$ cat config.mk
export PLATFORM = asap7
export DESIGN_NAME = vga_timing_gen
export DESIGN_NICKNAME = d
export VERILOG_FILES = /design/src/rtl/vga_pkg.sv /design/src/rtl/vga_pattern.sv /design/src/rtl/vga_timing_gen.sv
export SDC_FILE = /design/constraint.sdc
export NUM_CORES = 1
export LEC_CHECK = 0
export CAP_MARGIN = 10
export CORE_MARGIN = 2.5
export CORE_UTILIZATION = 55
export CORNER = TC
export CTS_CLUSTER_SIZE = 10
export DETAILED_ROUTE_END_ITERATION = 10
export DONT_BUFFER_PORTS = 1
export PLACE_DENSITY = 0.73
export RECOVER_POWER = 50
export SYNTH_ARGS = -nofsm -noshare
export SYNTH_HDL_FRONTEND = slang
export SYNTH_HIERARCHICAL = 1
export SYNTH_MINIMUM_KEEP_SIZE = 0
export SYNTH_SLANG_ARGS = --single-unit
$ cat constraint.sdc
# times in ps, capacitances in fF
create_clock -name clk -period 915 [get_ports clk]
set_input_delay 45.75 -clock clk [delete_from_list [all_inputs] [get_ports clk]]
set_output_delay 45.75 -clock clk [all_outputs]
set_load 2 [all_outputs]
$ cat src/rtl/vga_pkg.sv
// Shared 640x480@60 timing defaults, pattern mode encodings and a sync-level helper.
package vga_pkg;

    localparam int unsigned VGA_H_ACTIVE = 640;
    localparam int unsigned VGA_H_FP     = 16;
    localparam int unsigned VGA_H_SYNC   = 96;
    localparam int unsigned VGA_H_BP     = 48;
    localparam int unsigned VGA_V_ACTIVE = 480;
    localparam int unsigned VGA_V_FP     = 10;
    localparam int unsigned VGA_V_SYNC   = 2;
    localparam int unsigned VGA_V_BP     = 33;

    localparam logic [1:0] MODE_BLACK = 2'd0;
    localparam logic [1:0] MODE_LINE  = 2'd1;
    localparam logic [1:0] MODE_BARS  = 2'd2;
    localparam logic [1:0] MODE_CHECK = 2'd3;

    // Pin level for a sync pulse given whether it is active and its polarity.
    function automatic logic sync_level(input logic active, input logic pol);
        return active ? pol : ~pol;
    endfunction

endpackage

$ cat src/rtl/vga_pattern.sv
// Combinational test-pattern colour for one raster position.
module vga_pattern
    import vga_pkg::*;
#(
    parameter int unsigned H_ACTIVE = VGA_H_ACTIVE,
    parameter int unsigned CW       = 4,
    parameter int unsigned CNT_W    = 11
) (
    input  logic [CNT_W-1:0] h,
    input  logic             chk_bit,   // h[CHK_LOG2] ^ v[CHK_LOG2]
    input  logic [1:0]       mode,
    input  logic [CNT_W-1:0] line_col,
    input  logic [3*CW-1:0]  color_fg,
    output logic [3*CW-1:0]  color
);

    localparam int unsigned BAR_W = H_ACTIVE / 8;

    logic [2:0] bar_idx;

    // Bar index: number of bar boundaries already passed, saturating at bar 7.
    always_comb begin
        bar_idx = 3'd0;
        for (int k = 1; k < 8; k++) begin
            if (h >= CNT_W'(k * BAR_W)) begin
                bar_idx = 3'(k);
            end
        end
    end

    // Select the colour for the active pattern mode.
    always_comb begin
        color = '0;
        case (mode)
            MODE_LINE: begin
                if (h == line_col) color = color_fg;
            end
            MODE_BARS: begin
                color = {{CW{bar_idx[2]}}, {CW{bar_idx[1]}}, {CW{bar_idx[0]}}};
            end
            MODE_CHECK: begin
                if (chk_bit) color = color_fg;
            end
            default: color = '0;
        endcase
    end

endmodule

$ cat src/rtl/vga_timing_gen.sv
// Parametrised VGA raster timing generator with frame-shadowed test-pattern source.
module vga_timing_gen
    import vga_pkg::*;
#(
    parameter int unsigned H_ACTIVE = VGA_H_ACTIVE,
    parameter int unsigned H_FP     = VGA_H_FP,
    parameter int unsigned H_SYNC   = VGA_H_SYNC,
    parameter int unsigned H_BP     = VGA_H_BP,
    parameter int unsigned V_ACTIVE = VGA_V_ACTIVE,
    parameter int unsigned V_FP     = VGA_V_FP,
    parameter int unsigned V_SYNC   = VGA_V_SYNC,
    parameter int unsigned V_BP     = VGA_V_BP,
    parameter int unsigned CW       = 4,
    parameter int unsigned CNT_W    = 11,
    parameter bit          SYNC_POL = 1'b0,
    parameter int unsigned CHK_LOG2 = 5
) (
    input  logic             clk,
    input  logic             rst,
    input  logic             pix_ce,
    input  logic [1:0]       mode,
    input  logic [CNT_W-1:0] line_col,
    input  logic [3*CW-1:0]  color_fg,
    output logic             vga_hs,
    output logic             vga_vs,
    output logic             vga_de,
    output logic [3*CW-1:0]  vga_o,
    output logic             frame_start,
    output logic [CNT_W-1:0] hcnt,
    output logic [CNT_W-1:0] vcnt
);

    localparam int unsigned H_TOTAL = H_ACTIVE + H_FP + H_SYNC + H_BP;
    localparam int unsigned V_TOTAL = V_ACTIVE + V_FP + V_SYNC + V_BP;

    localparam logic [CNT_W-1:0] ONE    = CNT_W'(1);
    localparam logic [CNT_W-1:0] H_LAST = CNT_W'(H_TOTAL - 1);
    localparam logic [CNT_W-1:0] V_LAST = CNT_W'(V_TOTAL - 1);
    localparam logic [CNT_W-1:0] H_ACT  = CNT_W'(H_ACTIVE);
    localparam logic [CNT_W-1:0] V_ACT  = CNT_W'(V_ACTIVE);
    localparam logic [CNT_W-1:0] HS_BEG = CNT_W'(H_ACTIVE + H_FP);
    localparam logic [CNT_W-1:0] HS_END = CNT_W'(H_ACTIVE + H_FP + H_SYNC);
    localparam logic [CNT_W-1:0] VS_BEG = CNT_W'(V_ACTIVE + V_FP);
    localparam logic [CNT_W-1:0] VS_END = CNT_W'(V_ACTIVE + V_FP + V_SYNC);

    logic [CNT_W-1:0] h_q, h_d, v_q, v_d;
    logic             run_q, run_d;     // low after reset: next pix_ce restarts at (0,0)
    logic [1:0]       mode_q, mode_d;
    logic [CNT_W-1:0] line_col_q, line_col_d;
    logic [3*CW-1:0]  color_fg_q, color_fg_d;
    logic             hs_q, hs_d, vs_q, vs_d, de_q, de_d, fs_q, fs_d;
    logic [3*CW-1:0]  pix_q, pix_d;

    logic             wrap;
    logic             hs_act, vs_act, de_act, chk_bit;
    logic [3*CW-1:0]  pat_color;

    // Raster counters and frame-boundary capture of the pattern controls.
    always_comb begin
        h_d        = h_q;
        v_d        = v_q;
        run_d      = run_q;
        mode_d     = mode_q;
        line_col_d = line_col_q;
        color_fg_d = color_fg_q;
        wrap       = !run_q || ((h_q == H_LAST) && (v_q == V_LAST));
        if (pix_ce) begin
            run_d = 1'b1;
            if (wrap) begin
                h_d        = '0;
                v_d        = '0;
                mode_d     = mode;
                line_col_d = line_col;
                color_fg_d = color_fg;
            end else if (h_q == H_LAST) begin
                h_d = '0;
                v_d = v_q + ONE;
            end else begin
                h_d = h_q + ONE;
            end
        end
    end

    // Decode the next position so the registered outputs line up with hcnt/vcnt.
    always_comb begin
        hs_act  = (h_d >= HS_BEG) && (h_d < HS_END);
        vs_act  = (v_d >= VS_BEG) && (v_d < VS_END);
        de_act  = (h_d < H_ACT) && (v_d < V_ACT);
        chk_bit = h_d[CHK_LOG2] ^ v_d[CHK_LOG2];
    end

    vga_pattern #(
        .H_ACTIVE (H_ACTIVE),
        .CW       (CW),
        .CNT_W    (CNT_W)
    ) u_pattern (
        .h        (h_d),
        .chk_bit  (chk_bit),
        .mode     (mode_d),
        .line_col (line_col_d),
        .color_fg (color_fg_d),
        .color    (pat_color)
    );

    // Output register next-state; everything holds on idle cycles except the frame strobe.
    always_comb begin
        hs_d  = hs_q;
        vs_d  = vs_q;
        de_d  = de_q;
        pix_d = pix_q;
        fs_d  = 1'b0;
        if (pix_ce) begin
            hs_d  = sync_level(hs_act, SYNC_POL);
            vs_d  = sync_level(vs_act, SYNC_POL);
            de_d  = de_act;
            pix_d = de_act ? pat_color : '0;
            fs_d  = wrap;
        end
    end

    // State update with synchronous reset.
    always_ff @(posedge clk) begin
        if (rst) begin
            h_q        <= '0;
            v_q        <= '0;
            run_q      <= 1'b0;
            mode_q     <= MODE_BLACK;
            line_col_q <= '0;
            color_fg_q <= '0;
            hs_q       <= ~SYNC_POL;
            vs_q       <= ~SYNC_POL;
            de_q       <= 1'b0;
            pix_q      <= '0;
            fs_q       <= 1'b0;
        end else begin
            h_q        <= h_d;
            v_q        <= v_d;
            run_q      <= run_d;
            mode_q     <= mode_d;
            line_col_q <= line_col_d;
            color_fg_q <= color_fg_d;
            hs_q       <= hs_d;
            vs_q       <= vs_d;
            de_q       <= de_d;
            pix_q      <= pix_d;
            fs_q       <= fs_d;
        end
    end

    assign vga_hs      = hs_q;
    assign vga_vs      = vs_q;
    assign vga_de      = de_q;
    assign vga_o       = pix_q;
    assign frame_start = fs_q;
    assign hcnt        = h_q;
    assign vcnt        = v_q;

endmodule
==> metrics <==
Initial DRC Count=96; Syn Inst Count=408; port bufs=0; Switching Power=44.24 µW; commonest non-fill, non-tap cells in the layout=DFFHQNx1, INVx1, AND2x2, AO21x1, NOR2x1; Post-Syn Nets=436; wl on M2=403 µm; register area share after synthesis=0.3678; FF-to-FF path depth=12; core area=87.74 µm²; drt drc=0; pin count of the biggest net entering global routing=57; run status=finished, final reports clean; final hold vios=0; Clock Skew=6.575 ps; setup tns final=0 ps; FP Rows=34; number of global-route vias before repair=3084; post-route ant nets=0; grt total ovfl=0; YS warnings=33; Final Setup Violations=0; HP Class=input pin to flip-flop; Max Root-Sink Buffers=2; most common cell after layout, fill and taps aside=DFFHQNx1; RD Place Congestion=0.5518; VDD IR max=1.036 mV; Final Cycle Share=0.6582; Setup CP Type=flip-flop to flip-flop; Ant. Diodes=0; dpl ws=321.1 ps; routed wire length per instance=2.121 µm; Die Area=213.3 µm²; Yosys reg bits=64; leakage power=0.05041 µW; Comb power frac=0.120; vias per cell=6.964; mean post-synth cell area=0.1244 µm²; fmax=1660 MHz; Worst-path clk slew=34 ps; DR vias=3447; Hold Path Stages=2; Detail Route M4 WL=120 µm; initial core utilization=0.5783; sequential group share of total power=0.546; Die Span Y=14.60 µm; WL final=1.050 mm; Max-Cap Viols=0; post_cts resized=0; worst path arrival time=653 ps; clock root buffer master=BUFx2; Total Nets Final=450; P per Cell Area=2936 nW/µm²; Sw Share=0.2805; htree depth=3; post-route setup slack=312.8 ps; Clock Latency Late Sink=65 ps; CP Max Fanout=56; clock network power share=0.335; Crit path required time=966 ps; unrepaired setup endpoints after global routing=false; cell area after synthesis=50.74 µm²; Max transition margin=0.2208; minimum clock period=602.2 ps; Worst Setup End Kind=flip-flop; area grow syn2layout=5.863%; Slew Limit Fails=0; Slew @ Worst Pin=249.4 ps; CTS tree=built; internal power=113.4 µW; IO Count=66; gr usage total=0.05989; Num CTS Buffers=9; CTS sink cnt=64; Synth cell types=35; M3 wire length=458 µm; startpoint types=flip-flop; CTS Hold Bufs=10; Post-CTS Setup Repair Bufs=0; post-DP HPWL=803.3 µm; drt first pass iters=2; post-layout util=0.6122; layout cell share with drive strength beyond 1=0.3630; Die Wd=14.60 µm; first-pass GRT wire length=1.626 mm
==> routing by layer <==
metal / global-route usage / up-vias / part of all wire
M1: - / 1394 / -
M2: 0.1262 / 1792 / 0.38
M3: 0.1047 / 211 / 0.44
M4: 0.03263 / 48 / 0.11
M5: 0.03171 / 2 / 0.064
M6: 0 / 0 / 0
M7: 0 / - / 0
==> synthesized netlist by cell type <==
library cell / n / share of area
AND2x2: 44 / 0.076
AND3x1: 19 / 0.033
AND4x1: 6 / 0.012
AND5x1: 5 / 0.011
AND5x2: 1 / 0.0057
AO21x1: 37 / 0.064
AO21x2: 10 / 0.020
AO32x1: 3 / 0.0069
AO32x2: 11 / 0.028
AOI211x1: 1 / 0.0034
AOI21x1: 4 / 0.0092
BUFx2: 8 / 0.011
BUFx3: 6 / 0.010
BUFx4f: 2 / 0.0046
BUFx6f: 6 / 0.017
DFFHQNx1: 64 / 0.37
INVx1: 52 / 0.045
INVx2: 2 / 0.0023
MAJx2: 2 / 0.0052
NAND2x1: 13 / 0.022
NAND3x1: 1 / 0.0032
NOR2x1: 33 / 0.057
NOR2x2: 1 / 0.0029
NOR3x1: 1 / 0.0032
OA211x2: 2 / 0.0046
OA21x2: 8 / 0.016
OA33x2: 1 / 0.0029
OAI21x1: 4 / 0.0092
OR2x2: 10 / 0.017
OR3x1: 13 / 0.022
OR4x1: 7 / 0.014
OR4x2: 2 / 0.0046
OR5x1: 6 / 0.014
XNOR2x1: 1 / 0.0034
XNOR2x2: 22 / 0.070
==> layout make-up <==
type / count / area, µm²
clock buffers: 11 / 0.9769
clock inverters: 5 / 0.4666
fillers: 480 / 34.03
inverters: 54 / 2.377
multi-input cells: 268 / 27.41
flip-flops and latches: 64 / 18.66
well taps: 68 / 1.983
repair buffers: 25 / 1.837
==> power by group through the flow <==
stage	combinational, µW	sequential (µW)	clock, µW
6_report	18.8	86.1	52.8
5_1_grt	19.9	86.1	56.1
4_1_cts	17.8	86.1	53.4
3_5_place_dp	16.7	89.8	0
3_3_place_gp	16.6	89.8	0
2_1_floorplan	17.1	89.7	0
==> critical path: stages (launching register included) <==
cell and delay [ps]:
DFFHQNx1 79, OR4x1 58, NOR2x1 37, AND2x2 30, AO21x2 109, NOR2x1 31, AO21x1 33, XNOR2x2 31
AND4x1 31, AND4x1 30, AO32x2 47, AO21x2 30, AO32x2 27
==> cells by family (layout without fill, tap and decap cells) <==
| group | Yosys count | in the layout | synth area share |
|---|---|---|---|
| fa+ha+maj | 2 | 2 | 0.005172 |
| xor+xnor | 23 | 23 | 0.07299 |
| flops | 64 | 64 | 0.3678 |
| simple gates | 162 | 162 | 0.2986 |
| buf+inv | 76 | 95 | 0.09080 |
| compound gates | 81 | 81 | 0.1647 |
==> registers in the layout, indices dropped and copies added, names as in the netlist <==
name	count
frame_start	1
vga_de	1
mode_q	2
line_col_q	11
vga_vs	1
vcnt	11
hcnt	11
vga_hs	1
vga_o	12
color_fg_q	12
run_q	1
==> final timing paths <==
check | slack (ps) | start | to
max | 313 | hcnt[0]$_SDFF_PP0_ | vga_o[3]$_SDFFE_PP0P_
min | 5 | line_col[6] | line_col_q[6]$_SDFF_PP0_
max reg2reg | 313 | hcnt[0]$_SDFF_PP0_ | vga_o[3]$_SDFFE_PP0P_
min reg2reg | 72 | vga_de$_SDFFE_PP0P_ | vga_de$_SDFFE_PP0P_
==> stage by stage <==
stage / instances / area, µm² / hold WS (ps) / power [µW]
2_1_floorplan: 408 / 50.74 / 58.83 / 106.7
3_3_place_gp: 455 / 50.61 / 41.92 / 106.4
3_5_place_dp: 455 / 50.61 / 42.16 / 106.5
4_1_cts: 481 / 52.78 / 0.1209 / 157.4
5_1_grt: 495 / 53.71 / 0.5381 / 162.1
6_report: 495 / 53.71 / 5.164 / 157.7
No activity file was read; power rests on OpenSTA's default activity.
